Note: the PDK is modified. The flow below ran on ASAP7 with modified .lib files, in which the cells' delays, pin capacitances and power were randomly rescaled. The results are therefore not those of the original ASAP7. The other PDK files (.lef, .gds, wire RC) are unchanged.

### src/rtl/tag_array_assoc.sv
// Set-associative tag store: registered lookup with hit way and replacement victim, plus invalidate sweep.
// Build option TAG_ARRAY_PLRU_EN selects tree pseudo-LRU; otherwise a global round-robin victim counter.
module tag_array_assoc #(
  parameter int TAG_W   = 12,
  parameter int INDEX_W = 7,
  parameter int WAYS    = 2,
  parameter int WAY_W   = (WAYS > 1) ? $clog2(WAYS) : 1
) (
  input  logic               clk,
  input  logic               nReset,
  input  logic               LookupEn,
  input  logic [INDEX_W-1:0] LookupIndex,
  input  logic [TAG_W-1:0]   LookupTag,
  output logic               Hit,
  output logic               Miss,
  output logic [WAY_W-1:0]   HitWay,
  output logic [WAY_W-1:0]   VictimWay,
  output logic               VictimDirty,
  output logic [TAG_W-1:0]   VictimTag,
  input  logic               FillEn,
  input  logic [INDEX_W-1:0] FillIndex,
  input  logic [WAY_W-1:0]   FillWay,
  input  logic [TAG_W-1:0]   FillTag,
  input  logic               FillDirty,
  input  logic               MarkDirty,
  input  logic               InvalidateAll,
  output logic               Busy
);
  localparam int SETS = 2 ** INDEX_W;

  typedef enum logic [1:0] {INIT, IDLE, SWEEP} state_t;
  state_t             state_reg, state_next;
  logic [INDEX_W-1:0] sweep_cnt_reg, sweep_cnt_next;
  logic               idle;

  logic               lookup_ok, fill_ok, mark_ok;
  logic               res_valid_reg;
  logic [INDEX_W-1:0] res_index_reg;
  logic [TAG_W-1:0]   res_tag_reg;
  logic [WAYS-1:0]    valid_rd_reg, dirty_rd_reg;
  logic [WAYS-1:0]    valid_mem [SETS];
  logic [WAYS-1:0]    dirty_mem [SETS];
  logic [TAG_W-1:0]   tag_rd [WAYS];
  logic [WAYS-1:0]    match;
  logic               hit_any, set_full;
  logic [WAY_W-1:0]   hit_way, free_way, victim_way;
  logic [WAYS-1:0]    fwd_dirty;

`ifdef TAG_ARRAY_PLRU_EN
  localparam int LRU_W  = (WAYS > 1) ? WAYS - 1 : 1;
  localparam int LEVELS = (WAYS > 1) ? WAY_W : 0;
  logic [LRU_W-1:0] lru_mem [SETS];
  logic [LRU_W-1:0] lru_rd_reg, fwd_lru;

  // Tree nodes are heap-ordered; a node bit names the subtree holding the next victim.
  function automatic logic [LRU_W-1:0] plru_touch(input logic [LRU_W-1:0] bits,
                                                   input logic [WAY_W-1:0] way);
    logic [LRU_W-1:0] t;
    int node;
    t    = bits;
    node = 0;
    for (int l = 0; l < LEVELS; l++) begin
      t[node] = ~way[LEVELS-1-l];
      node    = 2 * node + 1 + int'(way[LEVELS-1-l]);
    end
    return t;
  endfunction

  function automatic logic [WAY_W-1:0] plru_victim(input logic [LRU_W-1:0] bits);
    logic [WAY_W-1:0] v;
    int node;
    v    = '0;
    node = 0;
    for (int l = 0; l < LEVELS; l++) begin
      v[LEVELS-1-l] = bits[node];
      node          = 2 * node + 1 + int'(bits[node]);
    end
    return v;
  endfunction
`else
  logic [WAY_W-1:0] rr_reg;
`endif

  always_ff @(posedge clk or negedge nReset) begin
    if (!nReset) begin
      state_reg     <= INIT;
      sweep_cnt_reg <= '0;
    end else begin
      state_reg     <= state_next;
      sweep_cnt_reg <= sweep_cnt_next;
    end
  end

  always_comb begin
    state_next     = state_reg;
    sweep_cnt_next = sweep_cnt_reg;
    idle           = 1'b0;
    case (state_reg)
      IDLE: begin
        idle = 1'b1;
        if (InvalidateAll) begin
          state_next     = SWEEP;
          sweep_cnt_next = '0;
        end
      end
      INIT, SWEEP: begin
        sweep_cnt_next = sweep_cnt_reg + 1'b1;
        if (&sweep_cnt_reg) state_next = IDLE;
      end
      default: begin
        state_next     = INIT;
        sweep_cnt_next = '0;
      end
    endcase
  end

  // Busy must read 0 while reset is held yet 1 from the instant it is released.
  assign Busy      = nReset & ~idle;
  assign lookup_ok = idle & LookupEn & ~InvalidateAll;
  assign fill_ok   = idle & FillEn & ~InvalidateAll;
  assign mark_ok   = idle & MarkDirty & hit_any;

  for (genvar gi = 0; gi < WAYS; gi++) begin : g_way
    logic [TAG_W-1:0] tag_mem [SETS];
    logic [TAG_W-1:0] rd_reg;
    always_ff @(posedge clk) begin
      if (fill_ok && FillWay == WAY_W'(gi)) tag_mem[FillIndex] <= FillTag;
      if (lookup_ok) rd_reg <= tag_mem[LookupIndex];
    end
    assign tag_rd[gi] = rd_reg;
    assign match[gi]  = valid_rd_reg[gi] && (rd_reg == res_tag_reg);
  end

  always_ff @(posedge clk) begin
    if (!idle) begin
      valid_mem[sweep_cnt_reg] <= '0;
      dirty_mem[sweep_cnt_reg] <= '0;
`ifdef TAG_ARRAY_PLRU_EN
      lru_mem[sweep_cnt_reg]   <= '0;
`endif
    end else begin
      if (mark_ok) dirty_mem[res_index_reg][hit_way] <= 1'b1;
`ifdef TAG_ARRAY_PLRU_EN
      if (hit_any) lru_mem[res_index_reg] <= plru_touch(lru_mem[res_index_reg], hit_way);
`endif
      if (fill_ok) begin
        valid_mem[FillIndex][FillWay] <= 1'b1;
        dirty_mem[FillIndex][FillWay] <= FillDirty;
`ifdef TAG_ARRAY_PLRU_EN
        lru_mem[FillIndex]            <= plru_touch(lru_mem[FillIndex], FillWay);
`endif
      end
    end
  end

  // Forward this cycle's hit/MarkDirty updates into a back-to-back lookup of the same set.
  always_comb begin
    fwd_dirty = dirty_mem[LookupIndex];
`ifdef TAG_ARRAY_PLRU_EN
    fwd_lru   = lru_mem[LookupIndex];
`endif
    if (LookupIndex == res_index_reg) begin
      if (mark_ok) fwd_dirty[hit_way] = 1'b1;
`ifdef TAG_ARRAY_PLRU_EN
      if (hit_any) fwd_lru = plru_touch(fwd_lru, hit_way);
`endif
    end
  end

  always_ff @(posedge clk or negedge nReset) begin
    if (!nReset) begin
      res_valid_reg <= 1'b0;
      res_index_reg <= '0;
      res_tag_reg   <= '0;
      valid_rd_reg  <= '0;
      dirty_rd_reg  <= '0;
`ifdef TAG_ARRAY_PLRU_EN
      lru_rd_reg    <= '0;
`endif
    end else begin
      res_valid_reg <= lookup_ok;
      if (lookup_ok) begin
        res_index_reg <= LookupIndex;
        res_tag_reg   <= LookupTag;
        valid_rd_reg  <= valid_mem[LookupIndex];
        dirty_rd_reg  <= fwd_dirty;
`ifdef TAG_ARRAY_PLRU_EN
        lru_rd_reg    <= fwd_lru;
`endif
      end
    end
  end

  always_comb begin
    hit_way  = '0;
    free_way = '0;
    for (int w = WAYS - 1; w >= 0; w--) begin
      if (match[w]) hit_way = WAY_W'(w);
      if (!valid_rd_reg[w]) free_way = WAY_W'(w);
    end
    set_full = &valid_rd_reg;
    hit_any  = res_valid_reg & (|match);
`ifdef TAG_ARRAY_PLRU_EN
    victim_way = set_full ? plru_victim(lru_rd_reg) : free_way;
`else
    victim_way = set_full ? rr_reg : free_way;
`endif
  end

`ifndef TAG_ARRAY_PLRU_EN
  always_ff @(posedge clk or negedge nReset) begin
    if (!nReset) begin
      rr_reg <= '0;
    end else if (Miss && set_full) begin
      rr_reg <= (rr_reg == WAY_W'(WAYS - 1)) ? '0 : rr_reg + 1'b1;
    end
  end
`endif

  assign Hit         = hit_any;
  assign Miss        = res_valid_reg & ~(|match);
  assign HitWay      = hit_any ? hit_way : '0;
  assign VictimWay   = res_valid_reg ? victim_way : '0;
  assign VictimDirty = res_valid_reg & valid_rd_reg[victim_way] & dirty_rd_reg[victim_way];
  assign VictimTag   = res_valid_reg ? tag_rd[victim_way] : '0;

endmodule

### config.mk
export PLATFORM = asap7
export DESIGN_NAME = tag_array_assoc
export DESIGN_NICKNAME = d
export VERILOG_FILES = /design/src/rtl/tag_array_assoc.sv
export SDC_FILE = /design/constraint.sdc
export NUM_CORES = 2
export LEC_CHECK = 0
export BUFFER_PORTS_ARGS = -buffer_cell BUFx2_ASAP7_75t_R
export CORE_MARGIN = 1
export CORE_UTILIZATION = 59
export CORNER = TC
export CTS_BUF_LIST = BUFx4_ASAP7_75t_R BUFx8_ASAP7_75t_R
export DETAILED_ROUTE_END_ITERATION = 6
export GPL_ROUTABILITY_DRIVEN = 0
export GPL_TIMING_DRIVEN = 0
export PLACE_DENSITY = 0.76
export REMOVE_ABC_BUFFERS = 1
export SYNTH_ARGS = -nofsm -noshare
export SYNTH_HDL_FRONTEND = slang
export SYNTH_SLANG_ARGS = --single-unit
export TC_NLDM_LIB_FILES = /design/modified/asap7sc7p5t_AO_RVT_TT_nldm_211120.lib /design/modified/asap7sc7p5t_INVBUF_RVT_TT_nldm_220122.lib /design/modified/asap7sc7p5t_OA_RVT_TT_nldm_211120.lib /design/modified/asap7sc7p5t_SIMPLE_RVT_TT_nldm_211120.lib /design/modified/asap7sc7p5t_SEQ_RVT_TT_nldm_220123.lib
### constraint.sdc
# times in ps, capacitances in fF
create_clock -name clk -period 690 [get_ports clk]
set_input_delay 138 -clock clk [delete_from_list [all_inputs] [get_ports clk]]
set_output_delay 138 -clock clk [all_outputs]
set_load 5 [all_outputs]
### asap7_excerpts/config.mk
# From asap7/config.mk (excerpt)
# A value set with ?= is a default, which the design's own settings replace.
export DONT_USE_CELLS          = *x1p*_ASAP7* *xp*_ASAP7*
export DONT_USE_CELLS          += SDF* ICG*
export IO_PLACER_H             ?= M4
export IO_PLACER_V             ?= M5
export PLACE_DENSITY ?= 0.60
export MIN_ROUTING_LAYER       ?= M2
export MIN_CLK_ROUTING_LAYER   ?= M4
export MAX_ROUTING_LAYER       ?= M7
### asap7_excerpts/tech.lef
# From asap7/lef/asap7_tech_1x_201209.lef (excerpt)
LAYER M2
  TYPE ROUTING ;
  DIRECTION HORIZONTAL ;
  WIDTH 0.018 ;
  PITCH 0.045 0.036 ;
END M2
LAYER M3
  TYPE ROUTING ;
  DIRECTION VERTICAL ;
  PITCH 0.036 ;
  WIDTH 0.018 ;
END M3
LAYER M4
  TYPE ROUTING ;
  DIRECTION HORIZONTAL ;
  PITCH 0.048 ;
  WIDTH 0.024 ;
END M4
LAYER M5
  TYPE ROUTING ;
  DIRECTION VERTICAL ;
  PITCH 0.048 ;
  WIDTH 0.024 ;
END M5
LAYER M6
  TYPE ROUTING ;
  DIRECTION HORIZONTAL ;
  PITCH 0.064 ;
  WIDTH 0.032 ;
END M6
LAYER M7
  TYPE ROUTING ;
  DIRECTION VERTICAL ;
  PITCH 0.064 ;
  WIDTH 0.032 ;
  TYPE ROUTING ;
  DIRECTION VERTICAL ;
END M7
# From asap7/lef/asap7sc7p5t_28_R_1x_220121a.lef (excerpt)
SITE asap7sc7p5t
  CLASS CORE ;
  SIZE 0.054 BY 0.270 ;
END asap7sc7p5t
### asap7_excerpts/setRC.tcl
# From asap7/setRC.tcl (excerpt)
# kohm/um and fF/um, for estimates until the routed wires are extracted.
set_layer_rc -layer M2 -resistance 4.62311E-02 -capacitance 1.84542E-01
set_layer_rc -layer M3 -resistance 3.63251E-02 -capacitance 1.53955E-01
set_layer_rc -layer M4 -resistance 2.03083E-02 -capacitance 1.89434E-01
set_layer_rc -layer M5 -resistance 1.93005E-02 -capacitance 1.71593E-01
set_layer_rc -layer M6 -resistance 1.18619E-02 -capacitance 1.76146E-01
set_layer_rc -layer M7 -resistance 1.25311E-02 -capacitance 1.47030E-01
set_wire_rc -signal -resistance 3.23151E-02 -capacitance 1.73323E-01
set_wire_rc -clock -resistance 5.13971E-02 -capacitance 1.44549E-01
### asap7_excerpts/modified/cells.lib
/* Modified .lib (not the original ASAP7 values) */
/* Excerpt of the modified library that the flow read. It holds, for a selection of cell families,
   the type with the most total area after synthesis. It also covers part of the worst setup path
   after synthesis. Some of that path's arcs have their delay table, with only the index points near
   the path's slews and loads. Of an arc's conditions, only those that set its delay on the path are
   kept. The other tables are samples, cut to their first index points. All files have the units and
   conditions of the first. Other cells, attributes and tables are omitted. */
/* /design/modified/asap7sc7p5t_AO_RVT_TT_nldm_211120.lib (modified) */
library (asap7sc7p5t_AO_RVT_TT_nldm_211120) {
  delay_model : table_lookup;
  capacitive_load_unit (1,ff);
  leakage_power_unit : "1pW";
  time_unit : "1ps";
  voltage_unit : "1V";
  nom_voltage : 0.7;
  lu_table_template (delay_template_7x7_x1) {
    variable_1 : input_net_transition;
    variable_2 : total_output_net_capacitance;
  }
  power_lut_template (power_template_7x7_x1) {
    variable_1 : input_transition_time;
    variable_2 : total_output_net_capacitance;
  }
  cell (AO21x1_ASAP7_75t_R) {
    area : 0.08748;
    leakage_power () {
      value : 63.0932;
    }
    pin (Y) {
      direction : output;
      function : "(A1 * A2) + (B)";
      timing () {
        related_pin : "A1";
        timing_sense : positive_unate;
        timing_type : combinational;
        cell_fall (delay_template_7x7_x1) {
          index_1 ("10, 20, 40");
          index_2 ("0.72, 1.44, 2.88");
          values ( \
            "30.0593, 34.3785, 41.8602", \
            "34.6868, 38.9892, 46.4753", \
            "42.4858, 46.9348, 54.5226" \
          );
        }
      }
      timing () {
        related_pin : "A2";
        timing_sense : positive_unate;
        timing_type : combinational;
        cell_rise (delay_template_7x7_x1) {
          index_1 ("10, 20, 40");
          index_2 ("0.72, 1.44, 2.88");
          values ( \
            "26.0275, 30.7058, 39.2352", \
            "30.1368, 34.7981, 43.3642", \
            "35.8324, 40.6167, 49.4021" \
          );
        }
      }
      internal_power () {
        related_pin : "B";
        when : "(!A1 * !A2)";
        rise_power (power_template_7x7_x1) {
          index_1 ("5, 10");
          index_2 ("0.72, 1.44, 2.88");
          values ( \
            "0.11219, 0.11669, 0.120374", \
            "0.107572, 0.111818, 0.115638" \
          );
        }
      }
    }
    pin (A1) {
      direction : input;
      capacitance : 0.43926;
    }
    pin (A2) {
      direction : input;
      capacitance : 0.450316;
    }
    pin (B) {
      direction : input;
      capacitance : 0.450882;
    }
  }
}
/* /design/modified/asap7sc7p5t_INVBUF_RVT_TT_nldm_220122.lib (modified) */
library (asap7sc7p5t_INVBUF_RVT_TT_nldm_211120) {
  lu_table_template (delay_template_7x7_x1) {
    variable_1 : input_net_transition;
    variable_2 : total_output_net_capacitance;
  }
  cell (BUFx2_ASAP7_75t_R) {
    area : 0.0729;
    leakage_power () {
      value : 105.048;
    }
    pin (Y) {
      direction : output;
      function : "A";
    }
    pin (A) {
      direction : input;
      capacitance : 0.432766;
    }
  }
  cell (BUFx3_ASAP7_75t_R) {
    area : 0.08748;
    pin (Y) {
      direction : output;
      function : "A";
      timing () {
        related_pin : "A";
        timing_sense : positive_unate;
        timing_type : combinational;
        cell_fall (delay_template_7x7_x1) {
          index_1 ("5, 10, 20");
          index_2 ("1.44, 2.88, 5.76, 11.52, 23.04");
          values ( \
            "19.3018, 21.8854, 26.2455, 33.9595, 48.6792", \
            "21.2662, 23.857, 28.2154, 35.9556, 50.6846", \
            "25.5461, 28.1142, 32.4484, 39.9923, 54.7077" \
          );
        }
      }
    }
    pin (A) {
      direction : input;
      capacitance : 0.509968;
    }
  }
  cell (INVx1_ASAP7_75t_R) {
    area : 0.04374;
    leakage_power () {
      value : 33.7648;
    }
    pin (Y) {
      direction : output;
      function : "!A";
      timing () {
        related_pin : "A";
        timing_sense : negative_unate;
        timing_type : combinational;
        cell_rise (delay_template_7x7_x1) {
          index_1 ("5, 10, 20");
          index_2 ("0.72, 1.44, 2.88");
          values ( \
            "7.80508, 11.1206, 17.6003", \
            "9.83028, 13.126, 19.5636", \
            "13.1003, 17.2535, 23.916" \
          );
        }
      }
    }
    pin (A) {
      direction : input;
      capacitance : 0.526939;
    }
  }
}
/* /design/modified/asap7sc7p5t_OA_RVT_TT_nldm_211120.lib (modified) */
library (asap7sc7p5t_OA_RVT_TT_nldm_211120) {
  lu_table_template (delay_template_7x7_x1) {
    variable_1 : input_net_transition;
    variable_2 : total_output_net_capacitance;
  }
  cell (OA211x2_ASAP7_75t_R) {
    area : 0.11664;
    leakage_power () {
      value : 160.03;
    }
    pin (Y) {
      direction : output;
      function : "(A1 * B * C) + (A2 * B * C)";
    }
    pin (A1) {
      direction : input;
      capacitance : 0.492973;
    }
    pin (A2) {
      direction : input;
      capacitance : 0.522077;
    }
    pin (B) {
      direction : input;
      capacitance : 0.39775;
    }
    pin (C) {
      direction : input;
      capacitance : 0.408499;
    }
  }
  cell (OAI22x1_ASAP7_75t_R) {
    area : 0.1458;
    pin (Y) {
      direction : output;
      function : "(!A1 * !A2) + (!B1 * !B2)";
      timing () {
        related_pin : "A2";
        timing_sense : negative_unate;
        timing_type : combinational;
        when : "(!A1 * B1 * !B2)";
        cell_fall (delay_template_7x7_x1) {
          index_1 ("10, 20, 40");
          index_2 ("0.72, 1.44");
          values ( \
            "18.2751, 22.0098", \
            "23.2139, 27.5912", \
            "29.8867, 35.7147" \
          );
        }
      }
    }
    pin (A1) {
      direction : input;
      capacitance : 1.08097;
    }
    pin (A2) {
      direction : input;
      capacitance : 1.22028;
    }
    pin (B1) {
      direction : input;
      capacitance : 0.988535;
    }
    pin (B2) {
      direction : input;
      capacitance : 1.13301;
    }
  }
}
/* /design/modified/asap7sc7p5t_SIMPLE_RVT_TT_nldm_211120.lib (modified) */
library (asap7sc7p5t_SIMPLE_RVT_TT_nldm_211120) {
  lu_table_template (delay_template_7x7_x1) {
    variable_1 : input_net_transition;
    variable_2 : total_output_net_capacitance;
  }
  power_lut_template (power_template_7x7_x1) {
    variable_1 : input_transition_time;
    variable_2 : total_output_net_capacitance;
  }
  cell (AND2x2_ASAP7_75t_R) {
    area : 0.08748;
    leakage_power () {
      value : 112.34;
    }
    pin (Y) {
      direction : output;
      function : "(A * B)";
      timing () {
        related_pin : "A";
        timing_sense : positive_unate;
        timing_type : combinational;
        cell_rise (delay_template_7x7_x1) {
          index_1 ("5, 10");
          index_2 ("1.44, 2.88");
          values ( \
            "28.0589, 33.2329", \
            "29.8079, 34.9664" \
          );
        }
      }
    }
    pin (A) {
      direction : input;
      capacitance : 0.396327;
    }
    pin (B) {
      direction : input;
      capacitance : 0.431584;
    }
  }
  cell (NAND2x1_ASAP7_75t_R) {
    area : 0.08748;
    leakage_power () {
      value : 62.0401;
    }
    pin (Y) {
      direction : output;
      function : "(!A) + (!B)";
      timing () {
        related_pin : "A";
        timing_sense : negative_unate;
        timing_type : combinational;
        cell_rise (delay_template_7x7_x1) {
          index_1 ("10, 20, 40");
          index_2 ("0.72, 1.44, 2.88");
          values ( \
            "12.6971, 15.9117, 21.962", \
            "16.5382, 19.6922, 25.8175", \
            "22.3981, 26.5863, 33.7525" \
          );
        }
      }
      internal_power () {
        related_pin : "B";
        rise_power (power_template_7x7_x1) {
          index_1 ("5, 10");
          index_2 ("0.72, 1.44");
          values ( \
            "0.201651, 0.209672", \
            "0.193718, 0.200002" \
          );
        }
      }
    }
    pin (A) {
      direction : input;
      capacitance : 0.960478;
    }
    pin (B) {
      direction : input;
      capacitance : 0.960621;
    }
  }
  cell (NOR2x1_ASAP7_75t_R) {
    area : 0.08748;
    leakage_power () {
      value : 78.7803;
    }
    pin (Y) {
      direction : output;
      function : "(!A * !B)";
      timing () {
        related_pin : "A";
        timing_sense : negative_unate;
        timing_type : combinational;
        cell_rise (delay_template_7x7_x1) {
          index_1 ("5, 10, 20");
          index_2 ("0.72, 1.44");
          values ( \
            "11.7751, 15.3347", \
            "13.6828, 17.2705", \
            "16.7116, 20.7038" \
          );
        }
      }
    }
    pin (A) {
      direction : input;
      capacitance : 0.771047;
    }
    pin (B) {
      direction : input;
      capacitance : 0.783229;
    }
  }
  cell (OR3x1_ASAP7_75t_R) {
    area : 0.08748;
    leakage_power () {
      value : 61.2476;
    }
    pin (Y) {
      direction : output;
      function : "(A) + (B) + (C)";
    }
    pin (A) {
      direction : input;
      capacitance : 0.508698;
    }
    pin (B) {
      direction : input;
      capacitance : 0.475633;
    }
    pin (C) {
      direction : input;
      capacitance : 0.475879;
    }
  }
  cell (OR4x1_ASAP7_75t_R) {
    area : 0.10206;
    pin (Y) {
      direction : output;
      function : "(A) + (B) + (C) + (D)";
      timing () {
        related_pin : "D";
        timing_sense : positive_unate;
        timing_type : combinational;
        cell_fall (delay_template_7x7_x1) {
          index_1 ("20, 40, 80");
          index_2 ("0.72, 1.44");
          values ( \
            "71.5837, 78.9669", \
            "77.7598, 85.1214", \
            "86.6233, 94.215" \
          );
        }
      }
    }
    pin (A) {
      direction : input;
      capacitance : 0.51271;
    }
    pin (B) {
      direction : input;
      capacitance : 0.474595;
    }
    pin (C) {
      direction : input;
      capacitance : 0.471088;
    }
    pin (D) {
      direction : input;
      capacitance : 0.48782;
    }
  }
  cell (TIEHIx1_ASAP7_75t_R) {
    area : 0.04374;
    leakage_power () {
      value : 0.429648;
    }
    pin (H) {
      direction : output;
      function : "1";
    }
  }
  cell (XNOR2x2_ASAP7_75t_R) {
    area : 0.16038;
    leakage_power () {
      value : 141.922;
    }
    pin (Y) {
      direction : output;
      function : "(A * B) + (!A * !B)";
      timing () {
        related_pin : "A";
        timing_sense : positive_unate;
        timing_type : combinational;
        when : "B";
        cell_rise (delay_template_7x7_x1) {
          index_1 ("5, 10, 20");
          index_2 ("1.44, 2.88, 5.76");
          values ( \
            "28.6004, 33.4272, 41.7162", \
            "30.1084, 34.9345, 43.2252", \
            "33.0446, 37.8547, 46.1146" \
          );
        }
      }
    }
    pin (A) {
      direction : input;
      capacitance : 0.982382;
    }
    pin (B) {
      direction : input;
      capacitance : 0.949751;
    }
  }
}
/* /design/modified/asap7sc7p5t_SEQ_RVT_TT_nldm_220123.lib (modified) */
library (asap7sc7p5t_SEQ_RVT_TT_nldm_220123) {
  lu_table_template (delay_template_7x7) {
    variable_1 : input_net_transition;
    variable_2 : total_output_net_capacitance;
  }
  power_lut_template (passive_power_template_7x1) {
    variable_1 : input_transition_time;
  }
  cell (DFFHQNx1_ASAP7_75t_R) {
    area : 0.2916;
    leakage_power () {
      value : 140.14;
    }
    pin (QN) {
      direction : output;
      function : "IQN";
      timing () {
        related_pin : "CLK";
        timing_sense : non_unate;
        timing_type : rising_edge;
        cell_rise (delay_template_7x7) {
          index_1 ("5, 10, 20");
          index_2 ("0.72, 1.44, 2.88");
          values ( \
            "91.8958, 101.447, 117.002", \
            "95.2781, 104.84, 120.398", \
            "101.664, 111.229, 126.786" \
          );
        }
      }
    }
    pin (CLK) {
      direction : input;
      capacitance : 0.450999;
      internal_power () {
        when : "(!D * !QN)";
        fall_power (passive_power_template_7x1) {
          index_1 ("5, 10, 20");
          values ( \
            "0.556622, 0.553293, 0.547571" \
          );
        }
      }
    }
    pin (D) {
      direction : input;
      capacitance : 0.530881;
    }
    ff (IQN,IQNN) {
      clocked_on : "CLK";
      next_state : "!D";
    }
  }
}
Results with the modified .lib:
# ---- Word-level counts from Yosys, hierarchy flattened
# Memories as Yosys holds them, arrays and structs flattened. A register that Yosys moved wholly into a read port is not among the register bits.
# Index checks and enable logic that the tools add are counted.
dict set report totals {
  regBits 32
  output_inout_bits 18
  in_bits 46
  wordCells 104
  mem_count 4
  mem_bits_rw 3584
}
# memory depth word_bits rd rd_ports_with_merged_regs write_ports line_no
set mem_list {}
lappend mem_list {{g_way[0].tag_mem} 128 12 1 1 1 124} ;# logic [TAG_W-1:0] tag_mem [SETS];
lappend mem_list {{g_way[1].tag_mem} 128 12 1 1 1 124}
lappend mem_list {dirty_mem 128 2 1 0 2 42} ;# logic [WAYS-1:0] dirty_mem [SETS];
lappend mem_list {valid_mem 128 2 1 1 1 41} ;# logic [WAYS-1:0] valid_mem [SETS];
dict set report classes {
  order_cmp 6
  add_sub_neg 2
  mux 45
  n_reduce_logical 16
  n_eq_ne 7
  n_bitwise 17
}
# op n
set ops {}
lappend ops {{two-way mux 12 bit} 4}
lappend ops {{equality test 12 bit} 2}
lappend ops {{two-way mux 1 bit} 24}
lappend ops {{two-way mux 7 bit} 3}
lappend ops {{two-way mux 2 bit} 10}
lappend ops {{case mux 7 bit (2 select lines)} 1}
lappend ops {{bitwise AND 1 bit} 11}
lappend ops {{OR reduction 2 bit} 4}
lappend ops {{adder 7 x 1 -> 7 bit, second input constant} 1}
lappend ops {{equality test 7 bit} 1}
lappend ops {{logical AND 1 bit} 7}
lappend ops {{AND reduction 7 bit} 1}
lappend ops {{less-than comparator 1 x 2 -> 1 bit, second input constant} 3}
lappend ops {{inequality test 2 bit, second input constant} 2}
lappend ops {{inverter 1 bit} 4}
lappend ops {{case mux 2 bit (2 select lines)} 1}
lappend ops {{AND reduction 2 bit} 2}
lappend ops {{demux 1 bit (select 1 bit)} 2}
lappend ops {{equality test 2 x 1 -> 1 bit, second input constant} 1}
lappend ops {{equality test 2 bit, second input constant} 1}
lappend ops {{>= comparator 1 bit, second input constant} 2}
lappend ops {{>= comparator 2 bit, second input constant} 1}
lappend ops {{zero test 2 bit} 1}
lappend ops {{inverter 1 -> 2 bit} 1}
lappend ops {{3 further kinds} 3}

# ---- Depth between registers and ports, before layout
dict set report depth {
  depth_word 11
  ltp_mapped 15
  ltp_nobuf 8
}

# ---- Least setup slack after synthesis
# Ideal clock, no wire load.
dict set report synth_path {
  kind {in2reg}
  start {input LookupIndex[1]}
  end {register g_way[0].rd_reg[8], read port of g_way[0].tag_mem}
  path_stages 14
  path_buffers 8
  arrival_time_ps 631.9
  required_time_ps 648.4
  slack_ps 16.5
  path_cell_list {BUFx3 > BUFx6f > BUFx3 > BUFx2 > BUFx2 > BUFx2 > BUFx2 > BUFx2 > AO21x1 > OAI22x1 > AO21x1 > OAI22x1 > OR4x1 > NAND2x1}
}
# element line_no
set synth_rtl {}
lappend synth_rtl {{start, declared} 12} ;# input logic [INDEX_W-1:0] LookupIndex,
lappend synth_rtl {{end, declared} 125} ;# logic [TAG_W-1:0] rd_reg;

# ---- Final worst setup path
dict set report layout_path {
  start {register res_tag_reg[8]}
  end {output Miss}
}
dict set report layout_between {
  elab_chain_len 5
  word_cells_on_any_way 7
  classes_between {eq/ne (2); bitwise (2); reduce/logical (3)}
}
# element line_no
set layout_rtl {}
lappend layout_rtl {{start, declared} 39} ;# logic [TAG_W-1:0] res_tag_reg;
lappend layout_rtl {{start signal, assigned} 184} ;# res_tag_reg <= LookupTag;
lappend layout_rtl {{equality test 12 bit} 131} ;# assign match[gi] = valid_rd_reg[gi] && (rd_reg == res_tag_reg);
lappend layout_rtl {{logical AND 1 bit} 131}
lappend layout_rtl {{OR reduction 2 bit *} 221} ;# assign Miss = res_valid_reg & ~(|match);
lappend layout_rtl {{inverter 1 bit *} 221}
lappend layout_rtl {{bitwise AND 1 bit *} 221}
lappend layout_rtl {{end, declared} 15} ;# output logic Miss,
# Mark *: on every way between the ends. The rest lies on a longest branch, timed or not.

# ---- Use of the excerpt's cells after synthesis
# cell_type n area_um2
set synth_cells_by_type {}
lappend synth_cells_by_type {DFFHQNx1 3608 1052.093}
lappend synth_cells_by_type {AO21x1 3104 271.538}
lappend synth_cells_by_type {NAND2x1 2709 236.983}
lappend synth_cells_by_type {OA211x2 1488 173.560}
lappend synth_cells_by_type {BUFx2 1976 144.050}
lappend synth_cells_by_type {NOR2x1 1383 120.985}
lappend synth_cells_by_type {INVx1 1605 70.203}
lappend synth_cells_by_type {AND2x2 795 69.547}
lappend synth_cells_by_type {OR3x1 467 40.853}
lappend synth_cells_by_type {BUFx3 93 8.136}
lappend synth_cells_by_type {OAI22x1 38 5.540}
lappend synth_cells_by_type {OR4x1 50 5.103}
lappend synth_cells_by_type {XNOR2x2 15 2.406}
lappend synth_cells_by_type {TIEHIx1 1 0.044}
lappend synth_cells_by_type {{types not in the excerpt (28)} 3608 407.307}
lappend synth_cells_by_type {{all cells} 20940 2608.347}

# ---- Cell delays on the worst setup path before layout
# Ideal clock, no wire load.
dict set report synth_path_start {
  kind {in2reg}
  port_arrival_ps 138.0
}
# cell_type arc edge_in_out input_slew_ps output_load_fF cell_delay_ps
set synth_path_arcs {}
lappend synth_path_arcs {BUFx3 A->Y fall->fall 0.0 2.48 19.2}
lappend synth_path_arcs {BUFx6f A->Y fall->fall 12.1 4.80 23.1}
lappend synth_path_arcs {BUFx3 A->Y fall->fall 11.8 6.97 30.6}
lappend synth_path_arcs {BUFx2 A->Y fall->fall 23.3 7.59 42.0}
lappend synth_path_arcs {BUFx2 A->Y fall->fall 34.5 5.74 42.7}
lappend synth_path_arcs {BUFx2 A->Y fall->fall 27.9 5.06 38.7}
lappend synth_path_arcs {BUFx2 A->Y fall->fall 25.2 5.42 38.4}
lappend synth_path_arcs {BUFx2 A->Y fall->fall 26.4 6.39 40.9}
lappend synth_path_arcs {AO21x1 A1->Y fall->fall 30.1 0.99 40.3}
lappend synth_path_arcs {OAI22x1 B1->Y fall->rise 17.1 0.45 24.9}
lappend synth_path_arcs {AO21x1 A2->Y rise->rise 30.8 1.22 36.5}
lappend synth_path_arcs {OAI22x1 A2->Y rise->fall 22.2 0.49 22.5}
lappend synth_path_arcs {OR4x1 D->Y fall->fall 27.7 0.93 76.1}
lappend synth_path_arcs {NAND2x1 A->Y fall->rise 28.2 0.53 18.0}
dict set report synth_path_end {
  arrival_time_ps 631.9
  required_time_ps 648.4
  slack_ps 16.5
}

Results with the modified .lib:
==> summary.txt <==
Synth
  • Number of library cell types mapped by synthesis: 42
  • Cell type with the largest total area after synthesis: DFFHQNx1_ASAP7_75t_R
  • Synth warn: 1
  • Area share of the largest cell type after synthesis: 40.3%
  • Top area cells in the synthesized netlist: DFFHQNx1_ASAP7_75t_R 40%, AO21x1_ASAP7_75t_R 10%, NAND2x1_ASAP7_75t_R 9.1%, OA211x2_ASAP7_75t_R 6.7%, OA21x2_ASAP7_75t_R 6.6%
  • Flops & latches, synth: 3642
  • Average cell area after synthesis: 0.125 um2
  • Sequential cell area fraction in the yosys report: 40.8%
  • Top cells by instance count after synthesis: 3608 x DFFHQNx1_ASAP7_75t_R, 3104 x AO21x1_ASAP7_75t_R, 2709 x NAND2x1_ASAP7_75t_R, 1976 x BUFx2_ASAP7_75t_R, 1685 x OA21x2_ASAP7_75t_R
  • Netlist Area Pre-Place: 2610 um2
  • Fraction of synthesis flops using an asynchronous set or reset pin: 0.934%
  • Most common cell in the netlist: DFFHQNx1_ASAP7_75t_R
  • Mapped Cells: 20940
  • Main flop type after synthesis: DFFHQNx1_ASAP7_75t_R

STA
  • Tightest Pin Transition: 330 ps
  • PnR worst setup slack: -67.0 ps
  • Post-Route Setup TNS: -11199 ps
  • Setup clock skew after layout: 15.2 ps
  • Crit path time final: 757 ps
  • Final period util: 110%
  • Worst Hold Slack: 21.8 ps
  • Max Transition Viols Final: 23
  • Setup violation total in the final timing report: 436
  • Peak Freq: 1320 MHz
  • Count of endpoints failing hold in the final timing report: 0
  • RSZ-0062 raised after global routing: yes
  • Relative max-transition margin: -2.99%

Run status
  • Status: finished with violations
  • Violations in the final reports: slew limit, setup timing

Die
  • Starting utilization of the core area: 59.4%
  • Site Rows: 245
  • Area of the core: 4390 um2
  • Top-Level Pins: 64
  • Die footprint: 4690 um2
  • Die W: 68.5 um
  • DIE HEIGHT: 68.5 um

Clocking
  • Number of buffers inserted during clock tree synthesis: 519
  • Clock tree from TritonCTS: done
  • Clk root buf: BUFx8_ASAP7_75t_R
  • Clock insertion delay at the later pin of the skew report: 176 ps
  • H-Tree Depth: 6
  • Clock Pin Slew Worst Setup and Hold Paths: 15 ps
  • Maximum count of clock buffers along a single path: 4
  • Total number of clock tree sinks: 3642

Worst setup path
  • Worst setup EP type: primary output
  • Category of the worst setup path launch point: register
  • Critical path buffer and inverter count: 2
  • Launching point of the worst reg2reg path: res_tag_reg[8]$_DFFE_PN0P_
  • Crit path kind: register to primary output
  • Worst path required time: 552 ps
  • Setup slack of the most critical reg-to-reg path: -67 ps
  • Worst Reg2Reg Path Length in Cells: 16
  • Top fanout value on the critical path: 5
  • Kind of cell adding the most delay to the critical path: simple AND/OR/NAND/NOR gates
  • Cells traversed along the worst timing path: BUFx3 -> XNOR2x1 -> AND4x1 -> AND4x2 -> AOI22x1 -> AND2x4 -> BUFx6f
  • Arrival time worst endpoint: 619 ps
  • Largest incremental delay on the critical path: 115 ps
  • Worst setup path endpoint: Miss
  • Start point of the critical path: res_tag_reg[8]$_DFFE_PN0P_
  • Path length in cells of the critical path: 7
  • RR Endpoint: dirty_mem[117][0]$_DFFE_PP_
  • Slowest CP cell: DFFASRHQNx1_ASAP7_75t_R

Route
  • M2 wire length: 23900 um
  • Sum of M3 wire segment lengths after detailed routing: 36700 um
  • DRC violation count after routing: 0
  • Via Count: 203756
  • Total wire length after detailed routing: 80700 um
  • Avg WL per Cell: 3.72 um
  • Total length of routed M4 wires: 15300 um
  • DR pass1 iterations: 6
  • Number of DRC markers after the initial detailed-route iteration: 5449
  • Antenna Violating Nets Remaining: 0
  • Vias per std cell: 9.39

Finish
  • Final standard cell area without fillers: 2820 um2
  • Registers with the most flip-flops: g_way.tag_mem (3072), dirty_mem (256), valid_mem (256)
  • Area added between synthesis and finish: 8.11%
  • Proportion of layout cells with a drive suffix above 1: 31.9%
  • Diode count: 0
  • Filler Cells Inserted: 21189
  • Final core utilization: 64.2%
  • Nets: 20644
  • Flip-flop count of the largest register, all copies and words added: 3072
  • Most flop-heavy register: g_way.tag_mem

Pwr
  • Max rail drop VDD: 2550 uV
  • Power per standard cell area: 5450 nW/um2
  • Leakage power summed over all cells: 2170 nW

Hold path
  • Hold crit path type: primary input to register

Placed design
  • # port buffers: 63
  • DP Wirelength: 44600 um
  • Worst setup slack after placement: -646 ps
  • Area after detailed placement: 2580 um2

GRT
  • Vias in the first global route: 166054
  • Global Route Usage Sum: 18.8%
  • Pin count of the biggest net entering global routing: 102
  • Wire length of the first global-routing pass: 108000 um
  • Final global-route overflow total: 0

Job
  • Count of maximum capacitance violations: 0
-- power breakdown --
group | switching [mW] | internal [mW] | leakage [nW]
Clock | 2.28 | 5.87 | 124
Sequential | 0.000385 | 6.04 | 474
Combinational | 0.571 | 0.620 | 1570
-- placed cells by master (no fill, tap or decap), drive strengths merged, types with 668 or more instances in the layout --
master	count
OA211	1488
AND2	806
NOR2	1386
DFFHQN	3608
NAND2	2735
AO21	3106
AND3	668
OA21	1686
INV	1735
BUF	1871
-- area by class of cell --
cell class,count,area [um2],share of cell area (%)
Multi-Input combinational cell,13677,1340,47.7
Sequential cell,3642,1060,37.8
Timing Repair Buffer,1115,190,6.75
Clock buffer,756,116,4.11
Inverter,1605,72.0,2.55
Tap cell,737,21.5,0.762
Clock inverter,130,9.32,0.330
Tie cell,34,1.49,0.0527
Timing Repair inverter,4,0.467,0.0165
-- timing repair --
item | in CTS | in global routing
gates cloned | 147 | 80
hold buffers | 20 | 0
endpoints found under the hold margin | 51 | 0
pin swaps | 248 | 225
resized for setup | 471 | 201
setup buffers | 287 | 188
endpoints found under the setup margin | 3640 | 965
-- routing by layer --
metal	share of wire [%]	GRT usage, %
M7	0.25	0.0373
M6	0.51	0
M5	5.0	5.34
M4	19	7.98
M3	46	36.6
M2	30	42.2
-- worst register-to-register path: cells and delay by family, from the launching register on --
| kind | cells | stage delay, ps |
|---|---|---|
| AO/OA/AOI/OAI | 3 | 147 |
| XOR/XNOR | 1 | 28 |
| flip-flops | 1 | 115 |
| buffers and inverters | 8 | 216 |
| AND/OR/NAND/NOR | 4 | 219 |
-- worst min-delay path by stage --
| stage | start | end | slack, ps | depth (start not counted) |
|---|---|---|---|---|
| final | LookupTag[4] | res_tag_reg[4]$_DFFE_PN0P_ | 22 | 3 |
| after global routing | LookupTag[2] | res_tag_reg[2]$_DFFE_PN0P_ | 6 | 3 |
| after CTS | FillTag[0] | g_way[1].tag_mem[28][0]$_DFFE_PP_ | 2 | 2 |
| after detailed placement | g_way[1].tag_mem[23][2]$_DFFE_PP_ | g_way[1].tag_mem[23][2]$_DFFE_PP_ | 100 | 1 |
| after global placement | g_way[0].tag_mem[87][7]$_DFFE_PP_ | g_way[0].tag_mem[87][7]$_DFFE_PP_ | 100 | 1 |
| after floorplan | g_way[0].tag_mem[23][0]$_DFFE_PP_ | g_way[0].tag_mem[23][0]$_DFFE_PP_ | 96 | 1 |
-- per-stage QoR --
| step | power, mW | instances |
|---|---|---|
| global route | 15.6 | 21700 |
| CTS | 15.2 | 21438 |
| detailed placement | 7.22 | 20103 |
| floorplan | 6.82 | 18894 |
| global placement | 8.05 | 19694 |
| finish | 15.4 | 21700 |
-- logic make-up (layout without fill, tap and decap cells) --
family | count (synthesis) | in the layout | synth area share [%]
buffers and inverters | 3684 | 3610 | 8.58
other | 1 | 34 | 0.00168
and+or+nand+nor | 6208 | 6265 | 20.9
xor gates and xnor gates | 26 | 26 | 0.162
AOI/OAI and AO/OA | 7379 | 7386 | 29.5
DFF | 3642 | 3642 | 40.8
(Power assumes the default switching activity.)
